--- config.mk ---
export PLATFORM = ihp-sg13g2
export DESIGN_NAME = tx_huge_page_rd_req
export DESIGN_NICKNAME = d
export VERILOG_FILES = /design/src/rtl/tx_huge_page_rd_req_pkg.sv /design/src/rtl/tx_huge_page_rd_req_credit.sv /design/src/rtl/tx_huge_page_rd_req.sv
export SDC_FILE = /design/constraint.sdc
export NUM_CORES = 1
export LEC_CHECK = 0
export BUFFER_PORTS_ARGS = -buffer_cell sg13g2_buf_2
export CAP_MARGIN = 20
export CORE_ASPECT_RATIO = 0.75
export CORE_MARGIN = 25
export CORE_UTILIZATION = 55
export CTS_BUF_LIST = sg13g2_buf_8
export CTS_CLUSTER_SIZE = 4
export DETAILED_ROUTE_END_ITERATION = 8
export HOLD_SLACK_MARGIN = 0.02
export PLACE_DENSITY = 0.83
export SKIP_CTS_REPAIR_TIMING = 1
export SYNTH_ARGS = -nofsm -noshare
export SYNTH_HDL_FRONTEND = slang
export SYNTH_SLANG_ARGS = --single-unit
--- constraint.sdc ---
create_clock -name trn_clk -period 2 [get_ports trn_clk]
set_clock_uncertainty 0.05 [all_clocks]
set_input_delay 0.1 -clock trn_clk [delete_from_list [all_inputs] [get_ports trn_clk]]
set_output_delay 0.1 -clock trn_clk [all_outputs]
set_load 0.01 [all_outputs]
--- src/rtl/tx_huge_page_rd_req_pkg.sv ---
`default_nettype none
// ============================================================================
// Module   : tx_huge_page_rd_req_pkg
// Purpose  : Shared constants for the huge-page read-request path. Holds the
//            TLP fmt/type codes, the DW0 field positions, the FSM state
//            encodings, the default read chunk size and a DW0 builder.
// Ports    : none (package)
// Revision : 1.0 - initial release
// ============================================================================
package tx_huge_page_rd_req_pkg;

  // TLP fmt/type codes, placed in DW0 bits [30:24]
  localparam logic [6:0] c_FMT_TYPE_MRD64 = 7'b01_00000;
  localparam logic [6:0] c_FMT_TYPE_MWR32 = 7'b10_00000;
  localparam logic [6:0] c_FMT_TYPE_MWR64 = 7'b11_00000;

  // DW0 field positions
  localparam int c_DW0_FMT_TYPE_LSB = 24;
  localparam int c_DW0_TC_LSB       = 20;
  localparam int c_DW0_ATTR_LSB     = 12;
  localparam int c_DW0_LEN_LSB      = 0;

  // Largest MRd payload requested by default, in qwords
  localparam int c_DEFAULT_MAX_RD_QWORDS = 64;

  // Request FSM state encodings
  localparam logic [2:0] S_IDLE  = 3'd0;
  localparam logic [2:0] S_CHK   = 3'd1;
  localparam logic [2:0] S_HDR0  = 3'd2;
  localparam logic [2:0] S_HDR1  = 3'd3;
  localparam logic [2:0] S_DRAIN = 3'd4;
  localparam logic [2:0] S_FREE  = 3'd5;

  // DW0 of an MRd64 with TC=0, attr=0, TD=0, EP=0. A length of 0 means
  // 1024 DW, so callers simply truncate chunk*2 to 10 bits.
  function automatic logic [31:0] mrd64_dw0(input logic [9:0] len_dw);
    logic [31:0] v;
    v = '0;
    v[c_DW0_FMT_TYPE_LSB +: 7] = c_FMT_TYPE_MRD64;
    v[c_DW0_TC_LSB +: 3]       = 3'b000;
    v[c_DW0_ATTR_LSB +: 2]     = 2'b00;
    v[c_DW0_LEN_LSB +: 10]     = len_dw;
    return v;
  endfunction

endpackage
`default_nettype wire

--- src/rtl/tx_huge_page_rd_req_credit.sv ---
`default_nettype none
// ============================================================================
// Module   : tx_huge_page_rd_req_credit
// Purpose  : Tracks in-flight read requests and hands out request tags.
// Ports    : trn_clk, reset_n (async, active-low)
//            issue     - one request header has just been accepted
//            cpl_done  - one request has fully completed
//            tag       - tag to place in the next request
//            can_issue - fewer than MAX_OUTSTANDING requests in flight
//            idle      - nothing in flight
// Revision : 1.0 - initial release
// ============================================================================
module tx_huge_page_rd_req_credit #(
  parameter int MAX_OUTSTANDING = 8,
  parameter int TAG_W           = 5
) (
  input  logic             trn_clk,
  input  logic             reset_n,
  input  logic             issue,
  input  logic             cpl_done,
  output logic [TAG_W-1:0] tag,
  output logic             can_issue,
  output logic             idle
);

  localparam int c_CNT_W = $clog2(MAX_OUTSTANDING + 1);

  logic [c_CNT_W-1:0] r_outstanding;
  logic [TAG_W-1:0]   r_tag;
  logic               w_dec;

  // A completion with nothing in flight is spurious and dropped.
  assign w_dec = cpl_done && (r_outstanding != '0);

  always_ff @(posedge trn_clk or negedge reset_n) begin
    if (!reset_n) begin
      r_outstanding <= '0;
      r_tag         <= '0;
    end else begin
      if (issue) begin
        r_tag <= r_tag + TAG_W'(1);
      end
      case ({issue, w_dec})
        2'b10:   r_outstanding <= r_outstanding + c_CNT_W'(1);
        2'b01:   r_outstanding <= r_outstanding - c_CNT_W'(1);
        default: r_outstanding <= r_outstanding;
      endcase
    end
  end

  assign tag       = r_tag;
  assign can_issue = (r_outstanding < c_CNT_W'(MAX_OUTSTANDING));
  assign idle      = (r_outstanding == '0);

endmodule
`default_nettype wire

--- src/rtl/tx_huge_page_rd_req.sv ---
`default_nettype none
// ============================================================================
// Module   : tx_huge_page_rd_req
// Purpose  : Reads unlocked huge pages by issuing MRd64 TLPs on the TRN TX
//            interface in chunks of at most MAX_RD_QWORDS. Pages 1 and 2 are
//            served in strict alternation starting with page 1; each page is
//            released with a one-cycle huge_page_free_x pulse after all of its
//            requests are issued and completed.
// Ports    : trn_clk, reset_n (async, active-low), cfg_completer_id
//            TRN TX  : trn_td, trn_trem_n, trn_tsof_n, trn_teof_n,
//                      trn_tsrc_rdy_n, trn_tdst_rdy_n
//            Pages   : huge_page_addr_1/2, huge_page_qwords_1/2,
//                      huge_page_status_1/2, huge_page_free_1/2
//            rd_cpl_done - one request fully completed
//            TX_HUGE_PAGE_RD_STATS_EN adds rd_req_count / pages_done_count.
// Revision : 1.0 - initial release
// ============================================================================
module tx_huge_page_rd_req
  import tx_huge_page_rd_req_pkg::*;
#(
  parameter int MAX_RD_QWORDS   = c_DEFAULT_MAX_RD_QWORDS,
  parameter int MAX_OUTSTANDING = 8,
  parameter int TAG_W           = 5
) (
  input  logic        trn_clk,
  input  logic        reset_n,
  input  logic [15:0] cfg_completer_id,
  output logic [63:0] trn_td,
  output logic [7:0]  trn_trem_n,
  output logic        trn_tsof_n,
  output logic        trn_teof_n,
  output logic        trn_tsrc_rdy_n,
  input  logic        trn_tdst_rdy_n,
  input  logic [63:0] huge_page_addr_1,
  input  logic [63:0] huge_page_addr_2,
  input  logic [31:0] huge_page_qwords_1,
  input  logic [31:0] huge_page_qwords_2,
  input  logic        huge_page_status_1,
  input  logic        huge_page_status_2,
  output logic        huge_page_free_1,
  output logic        huge_page_free_2,
  input  logic        rd_cpl_done
`ifdef TX_HUGE_PAGE_RD_STATS_EN
  ,
  output logic [31:0] rd_req_count,
  output logic [31:0] pages_done_count
`endif
);

  logic [2:0]       r_state;
  logic             r_page_sel;   // 0 = page 1, 1 = page 2
  logic [63:0]      r_cur_addr;
  logic [31:0]      r_rem_qw;

  logic [31:0]      w_chunk;
  logic [9:0]       w_len_dw;
  logic [TAG_W-1:0] w_tag;
  logic [7:0]       w_tag8;
  logic             w_can_issue;
  logic             w_idle;
  logic             w_issue;
  logic             w_status_cur;

  assign w_chunk = (r_rem_qw < 32'(MAX_RD_QWORDS)) ? r_rem_qw : 32'(MAX_RD_QWORDS);
  // chunk <= 512 qwords, so chunk*2 fits in 10 bits with 1024 wrapping to 0.
  assign w_len_dw     = {w_chunk[8:0], 1'b0};
  assign w_tag8       = 8'(w_tag);
  assign w_issue      = (r_state == S_HDR1) && !trn_tdst_rdy_n;
  assign w_status_cur = r_page_sel ? huge_page_status_2 : huge_page_status_1;

  tx_huge_page_rd_req_credit #(
    .MAX_OUTSTANDING (MAX_OUTSTANDING),
    .TAG_W           (TAG_W)
  ) u_credit (
    .trn_clk   (trn_clk),
    .reset_n   (reset_n),
    .issue     (w_issue),
    .cpl_done  (rd_cpl_done),
    .tag       (w_tag),
    .can_issue (w_can_issue),
    .idle      (w_idle)
  );

  always_ff @(posedge trn_clk or negedge reset_n) begin
    if (!reset_n) begin
      r_state    <= S_IDLE;
      r_page_sel <= 1'b0;
      r_cur_addr <= '0;
      r_rem_qw   <= '0;
    end else begin
      case (r_state)
        S_IDLE: begin
          // Only the page the pointer selects is looked at.
          if (w_status_cur) begin
            r_cur_addr <= r_page_sel ? huge_page_addr_2   : huge_page_addr_1;
            r_rem_qw   <= r_page_sel ? huge_page_qwords_2 : huge_page_qwords_1;
            r_state    <= S_CHK;
          end
        end
        S_CHK: begin
          if (r_rem_qw == '0) begin
            r_state <= S_DRAIN;
          end else if (w_can_issue) begin
            r_state <= S_HDR0;
          end
        end
        S_HDR0: begin
          if (!trn_tdst_rdy_n) begin
            r_state <= S_HDR1;
          end
        end
        S_HDR1: begin
          if (!trn_tdst_rdy_n) begin
            r_cur_addr <= r_cur_addr + 64'({w_chunk, 3'b000});
            r_rem_qw   <= r_rem_qw - w_chunk;
            r_state    <= S_CHK;
          end
        end
        S_DRAIN: begin
          if (w_idle) begin
            r_state <= S_FREE;
          end
        end
        S_FREE: begin
          // Flipping here means IDLE next samples the other page, so the
          // just-freed page's stale status is never seen again.
          r_page_sel <= ~r_page_sel;
          r_state    <= S_IDLE;
        end
        default: r_state <= S_IDLE;
      endcase
    end
  end

  // TX outputs decode straight from state so an asynchronous reset drops a
  // frame immediately; they hold still while a beat waits for tdst_rdy.
  always_comb begin
    trn_td = '0;
    case (r_state)
      S_HDR0:  trn_td = {mrd64_dw0(w_len_dw), cfg_completer_id, w_tag8, 4'hF, 4'hF};
      S_HDR1:  trn_td = {r_cur_addr[63:2], 2'b00};
      default: trn_td = '0;
    endcase
  end

  assign trn_trem_n       = 8'h00;
  assign trn_tsrc_rdy_n   = !((r_state == S_HDR0) || (r_state == S_HDR1));
  assign trn_tsof_n       = (r_state != S_HDR0);
  assign trn_teof_n       = (r_state != S_HDR1);
  assign huge_page_free_1 = (r_state == S_FREE) && !r_page_sel;
  assign huge_page_free_2 = (r_state == S_FREE) &&  r_page_sel;

`ifdef TX_HUGE_PAGE_RD_STATS_EN
  always_ff @(posedge trn_clk or negedge reset_n) begin
    if (!reset_n) begin
      rd_req_count     <= '0;
      pages_done_count <= '0;
    end else begin
      if (w_issue) begin
        rd_req_count <= rd_req_count + 32'd1;
      end
      if (r_state == S_FREE) begin
        pages_done_count <= pages_done_count + 32'd1;
      end
    end
  end
`endif

endmodule
`default_nettype wire

==> metrics.csv, run 1 <==
metric;value;unit
arrival;1.95;ns
fp.dieW;247.6;um
irDropWorstVdd;13.92;mV
drt_iter0_drc;902;
io_buffers;278;
power.leakage;0.6638;uW
nWellTaps;0;
grt_antenna_before_repair;0;
clkPwrFrac;0.104;
synth-seq-cells;107;
clk_pin_slew;0.03;ns
clock_sinks;107;
drc;0;
clk_path_buf_depth;2;
rows;38;
cp_max_fo;8;
p_int;6994;uW
areaGrowthSynthToFinish;20.69;%
drtPass1Iterations;5;
endpoint_kind;flop;
die_area;49060;sq um
cts_root_buffer;buf_8;
vias;10230;
cts_inserted_buffers;17;
setup-tns-final;0;ns
track_usage;0.1223;
n_antenna_cell;0;
dp.final_hpwl;39.02;mm
grt_pass1_vias;10080;
drive_above_1_share;0.2196;
period_share;0.9439;
vias_per_cell;6.456;
setup_viol;0;
power_frac_seq;0.447;
violations;fanout limit;
final_common_cell;buf_2;
gp_congestion;0.6190;
htreeDepth;4;
final_cell_mix;295 x buf_2, 163 x buf_1, 133 x o21ai_1;
syn_inst;1224;
finalPower;11220;uW
required;2.06;ns
grt_max_degree;17;
syn-cell-area;16100;sq um
drv_fanout;1;
maxSlewViolCount;0;
slew-limit-headroom;0.8233;
grt_pass1_wl;70.26;mm
ioPinCount;291;
comb_power_share;0.449;
ant_nets;0;
fin_crit;1.888;ns
insertion_delay;0.24;ns
worst_slew_pin_slew;0.4430;ns
fin_area;19430;sq um
die_h;198.2;um
placed_area;18830;sq um
drt_wl_total;47.48;mm
finalHoldViolations;0;
start_util;0.5695;
reg2reg_slack;0.11;ns
cts_tree;done;
yosysSeqAreaShare;0.3256;
cap_violations;0;
cp-start-kind;flop;
wl_per_cell;29.95;um
netSwitchingFraction;0.3763;
critPathKind;flop to flop;
nets;1796;
outcome;finished, violations left;
syn_area_per_cell;13.15;sq um
p_sw;4221;uW
yosys_most_used_dff;dfrbpq_1;
powerDensity;577.2;nW/um^2
synthDistinctLibCells;37;
grt_overflow_total;0;
hp-class;input port to flop;
fmax;529.7;MHz
yosys_warnings;1;
core-area;28270;sq um
-- critical path: stages (launching register included) --
cell and delay [ns]:
dfrbpq_1 0.28, and3_1 0.23, nand4_1 0.28, nor3_2 0.33
nand4_1 0.24, a21oi_2 0.15, and3_1 0.17, nor3_2 0.04
-- routing by layer --
| layer | vias to the layer above | routed length (um) | global-route usage |
|---|---|---|---|
| Metal5 | - | 146 | 0.0005609 |
| Metal4 | 17 | 2273 | 0.001952 |
| Metal2 | 4682 | 22250 | 0.2800 |
| Metal1 | 5126 | - | - |
| Metal3 | 408 | 22810 | 0.2134 |
-- final timing paths --
path                                        from                   endpoint  depth (start not counted)
max reg2reg                       r_cur_addr[22]             r_cur_addr[50]                          7
min in group asynchronous                reset_n             r_cur_addr[45]                          1
max in group asynchronous                reset_n  u_credit.r_outstanding[2]                          3
max                               r_cur_addr[22]             r_cur_addr[50]                          7
min                        huge_page_qwords_2[0]                r_rem_qw[0]                          3
min reg2reg                      u_credit.tag[4]            u_credit.tag[4]                          1
-- cells in the mapped netlist (6+ instances only) --
cell type,number,area [sq um]
nand3b_1,11,139.7
nor3_1,49,444.5
xnor2_1,7,101.6
nor2b_1,46,417.3
nand2_1,85,616.9
dfrbpq_1,107,5242
and3_1,18,228.6
mux2_1,37,671.3
buf_2,22,199.6
inv_1,38,206.8
buf_8,7,165.1
or2_1,11,99.79
a21oi_1,102,925.3
o21ai_1,133,1207
a21o_1,13,165.1
a22oi_1,34,368.9
and4_1,19,275.8
nor3_2,6,97.98
buf_4,7,101.6
buf_1,99,718.5
a221oi_1,35,508.0
nand2b_1,61,553.4
a21oi_2,9,130.6
nand3_1,72,653.2
nand4_1,31,337.5
nor4_1,18,196.0
nor2_1,84,609.6
and2_1,42,381.0
-- registers in the layout, summed over array words and instances, names as in the netlist --
signal	flops
r_cur_addr	62
u_credit.tag	5
r_rem_qw	32
r_state	3
r_page_sel	1
u_credit.r_outstanding	4
-- layout make-up --
cell class / count / area [sq um]
clock inverters: 5 / 27.22
multi-input cells: 941 / 9429
flip-flops and latches: 107 / 5242
fillers: 1447 / 8838
inverters: 39 / 214.1
clock buffers: 17 / 401.0
tie cells: 8 / 58.06
repair buffers: 468 / 4059
-- metrics by stage --
stage / util / hold WS (ns) / instances / setup slack, ns
finish: 0.6874 / 0.04724 / 1585 / 0.1121
global route: 0.6874 / 0.03851 / 1585 / -0.01858
CTS: 0.6812 / 0.03361 / 1569 / 0.01317
detailed placement: 0.6660 / 0.2268 / 1547 / 0.1300
global placement: 0.6660 / 0.2263 / 1547 / 0.1658
floorplan: - / 0.1470 / 1231 / 0.4116
-- power groups by stage --
stage	Sequential (uW)	Combinational, uW	Clock [uW]
2_1_floorplan	4690	3370	0
4_1_cts	4980	4910	1170
3_3_place_gp	4960	4740	0
3_5_place_dp	5000	4880	0
5_1_grt	5110	5500	1250
6_report	5020	5030	1170
-- cell families (layout without fill, tap and decap cells) --
kind of cell              after synthesis  in the layout  share of synthesized area
AOI/OAI and AO/OA                     326            326                     0.2053
xor gates and xnor gates               12             12                    0.01082
buffers and inverters                 175            529                    0.08972
DFF                                   107            107                     0.3256
muxes                                  37             37                    0.04170
other                                   1              8                  0.0004508
and+or+nand+nor                       566            566                     0.3264
Power figures use the tool's default switching activity.
==> run 2: changes to the inputs <==
Settings changed: CTS_BUF_LIST sg13g2_buf_8 to sg13g2_buf_4.
==> run 2 against run 1 <==
  * The run still ends with fanout limit unresolved
  * Hold slack got worse by 0.037 ns
  * Die area unchanged
  * Global-route usage decreased by 0.072 points
  * Core utilization increased by 0.81 points
  * Sequential power about the same
  * Register-to-register slack got worse by 0.03 ns
  * Wire length increased by 1.0%
  * Worst setup slack got worse by 0.031 ns
  * Critical path depth increased by 2
  * Final area increased by 1.2%
  * First-iteration DRC count decreased by 9.2%
  * Clock power decreased by 31%
  * Critical endpoint is now r_state[0]
  * Critical path type unchanged
==> metrics.csv, run 2 (synthesis results as in run 1) <==
metric;value;unit
cts_tree;done;
num-fill-cells;1439;
metal3_length;22.88;mm
vias;10380;
core-area;28270;sq um
multiInputGateArea;9442;sq um
worst_slew_pin_slew;0.4326;ns
grt_max_degree;17;
finalHoldViolations;0;
ioPinCount;291;
powerDensity;553.9;nW/um^2
fp.dieW;247.6;um
ant_nets;0;
final_common_cell;buf_2;
track_usage;0.1216;
endpoint_kind;flop;
whs_endpoint;r_rem_qw[1];
setup_viol;0;
fmax;521.1;MHz
slew-limit-headroom;0.8275;
clk_pin_slew;0.06;ns
fin_crit;1.919;ns
cts_inserted_buffers;17;
maxSlewViolCount;0;
critPathKind;flop to flop;
final_cell_mix;296 x buf_2, 163 x buf_1, 133 x o21ai_1;
nWellTaps;0;
dp.final_hpwl;39.02;mm
clk_path_buf_depth;2;
reg2reg_slack;0.08;ns
io_buffers;278;
cp_max_fo;6;
placed_cells;1547;
cts_root_buffer;buf_4;
metal2_length;22.88;mm
wl_per_cell;29.82;um
finalPower;10890;uW
fin_ws;0.08114;ns
required;2.13;ns
worstReg2RegEnd;r_state[0];
route.metal4.wl;2.081;mm
rr_startpoint;r_rem_qw[29];
violations;fanout limit;
cap_violations;0;
drc;0;
rows;38;
n_antenna_cell;0;
drv_fanout;1;
drt_wl_total;47.95;mm
nets;1819;
insertion_delay;0.30;ns
ff2ff_path_depth;9;
cp-start-kind;flop;
largest_reg_flops;62;
drtPass1Iterations;5;
whs_path_depth;4;
irDropWorstVdd;9.053;mV
drive_above_1_share;0.2208;
top_layer_used;Metal5;
die_h;198.2;um
hp-class;input port to flop;
seqCellArea;5245;sq um
grt_overflow_total;0;
die_area;49060;sq um
period_share;0.9594;
gp_congestion;0.6190;
fin_cells;1608;
fin_area;19660;sq um
drt_iter0_drc;819;
vias_per_cell;6.455;
clock_sinks;107;
outcome;finished, violations left;
grt_antenna_before_repair;0;
min_from;huge_page_qwords_1[1];
grt_pass1_wl;69.96;mm
place_ws;0.1300;ns
placed_area;18830;sq um
areaGrowthSynthToFinish;22.11;%
regMostFlops;r_cur_addr;
grt_pass1_vias;10050;
htreeDepth;4;
arrival;2.05;ns
power.leakage;0.6508;uW
start_util;0.5695;
[run 2: metal layers]
metal	vias up	track usage
Metal5	-	0
Metal3	435	0.2142
Metal2	4766	0.2769
Metal4	12	0.001420
Metal1	5167	-
[run 2: layout make-up]
cell class | count | area share
Clock buffer | 17 | 0.01255
Multi-Input combinational cell | 941 | 0.4803
Timing Repair Buffer | 491 | 0.2251
Sequential cell | 107 | 0.2668
Tie cell | 8 | 0.002953
Clock inverter | 5 | 0.001384
Inverter | 39 | 0.01089
[run 2: power by group]
group	switching, uW	internal, uW
clock	487	320
sequential	732	4270
combinational	2960	2120
[run 2: worst max path at each step]
stage	start	end	slack (ns)	cells past startpoint
5_1_grt	r_rem_qw[19]	trn_td[33]	-0.02	11
3_5_place_dp	r_rem_qw[7]	r_cur_addr[45]	0.13	9
4_1_cts	r_rem_qw[18]	trn_td[34]	-0.06	10
3_3_place_gp	r_rem_qw[7]	r_cur_addr[45]	0.17	9
2_1_floorplan	r_cur_addr[22]	r_cur_addr[55]	0.41	10
6_report	r_rem_qw[29]	r_state[0]	0.08	9
[run 2: stage by stage]
step | setup TNS, ns | util | hold slack [ns]
floorplan | 0 | - | 0.1470
global placement | 0 | 0.6660 | 0.2263
detailed placement | 0 | 0.6660 | 0.2268
CTS | -0.2028 | 0.6757 | -0.03774
global route | -0.06412 | 0.6954 | 0.02060
finish | 0 | 0.6954 | 0.009767
[run 2: worst max-delay path, stage by stage, from the launching register on]
cell	delay, ns
dfrbpq_1	0.22
or4_1	0.23
nand3b_1	0.20
buf_1	0.12
or3_1	0.20
buf_1	0.15
nor4_1	0.33
o21ai_1	0.12
a22oi_1	0.11
o21ai_1	0.07
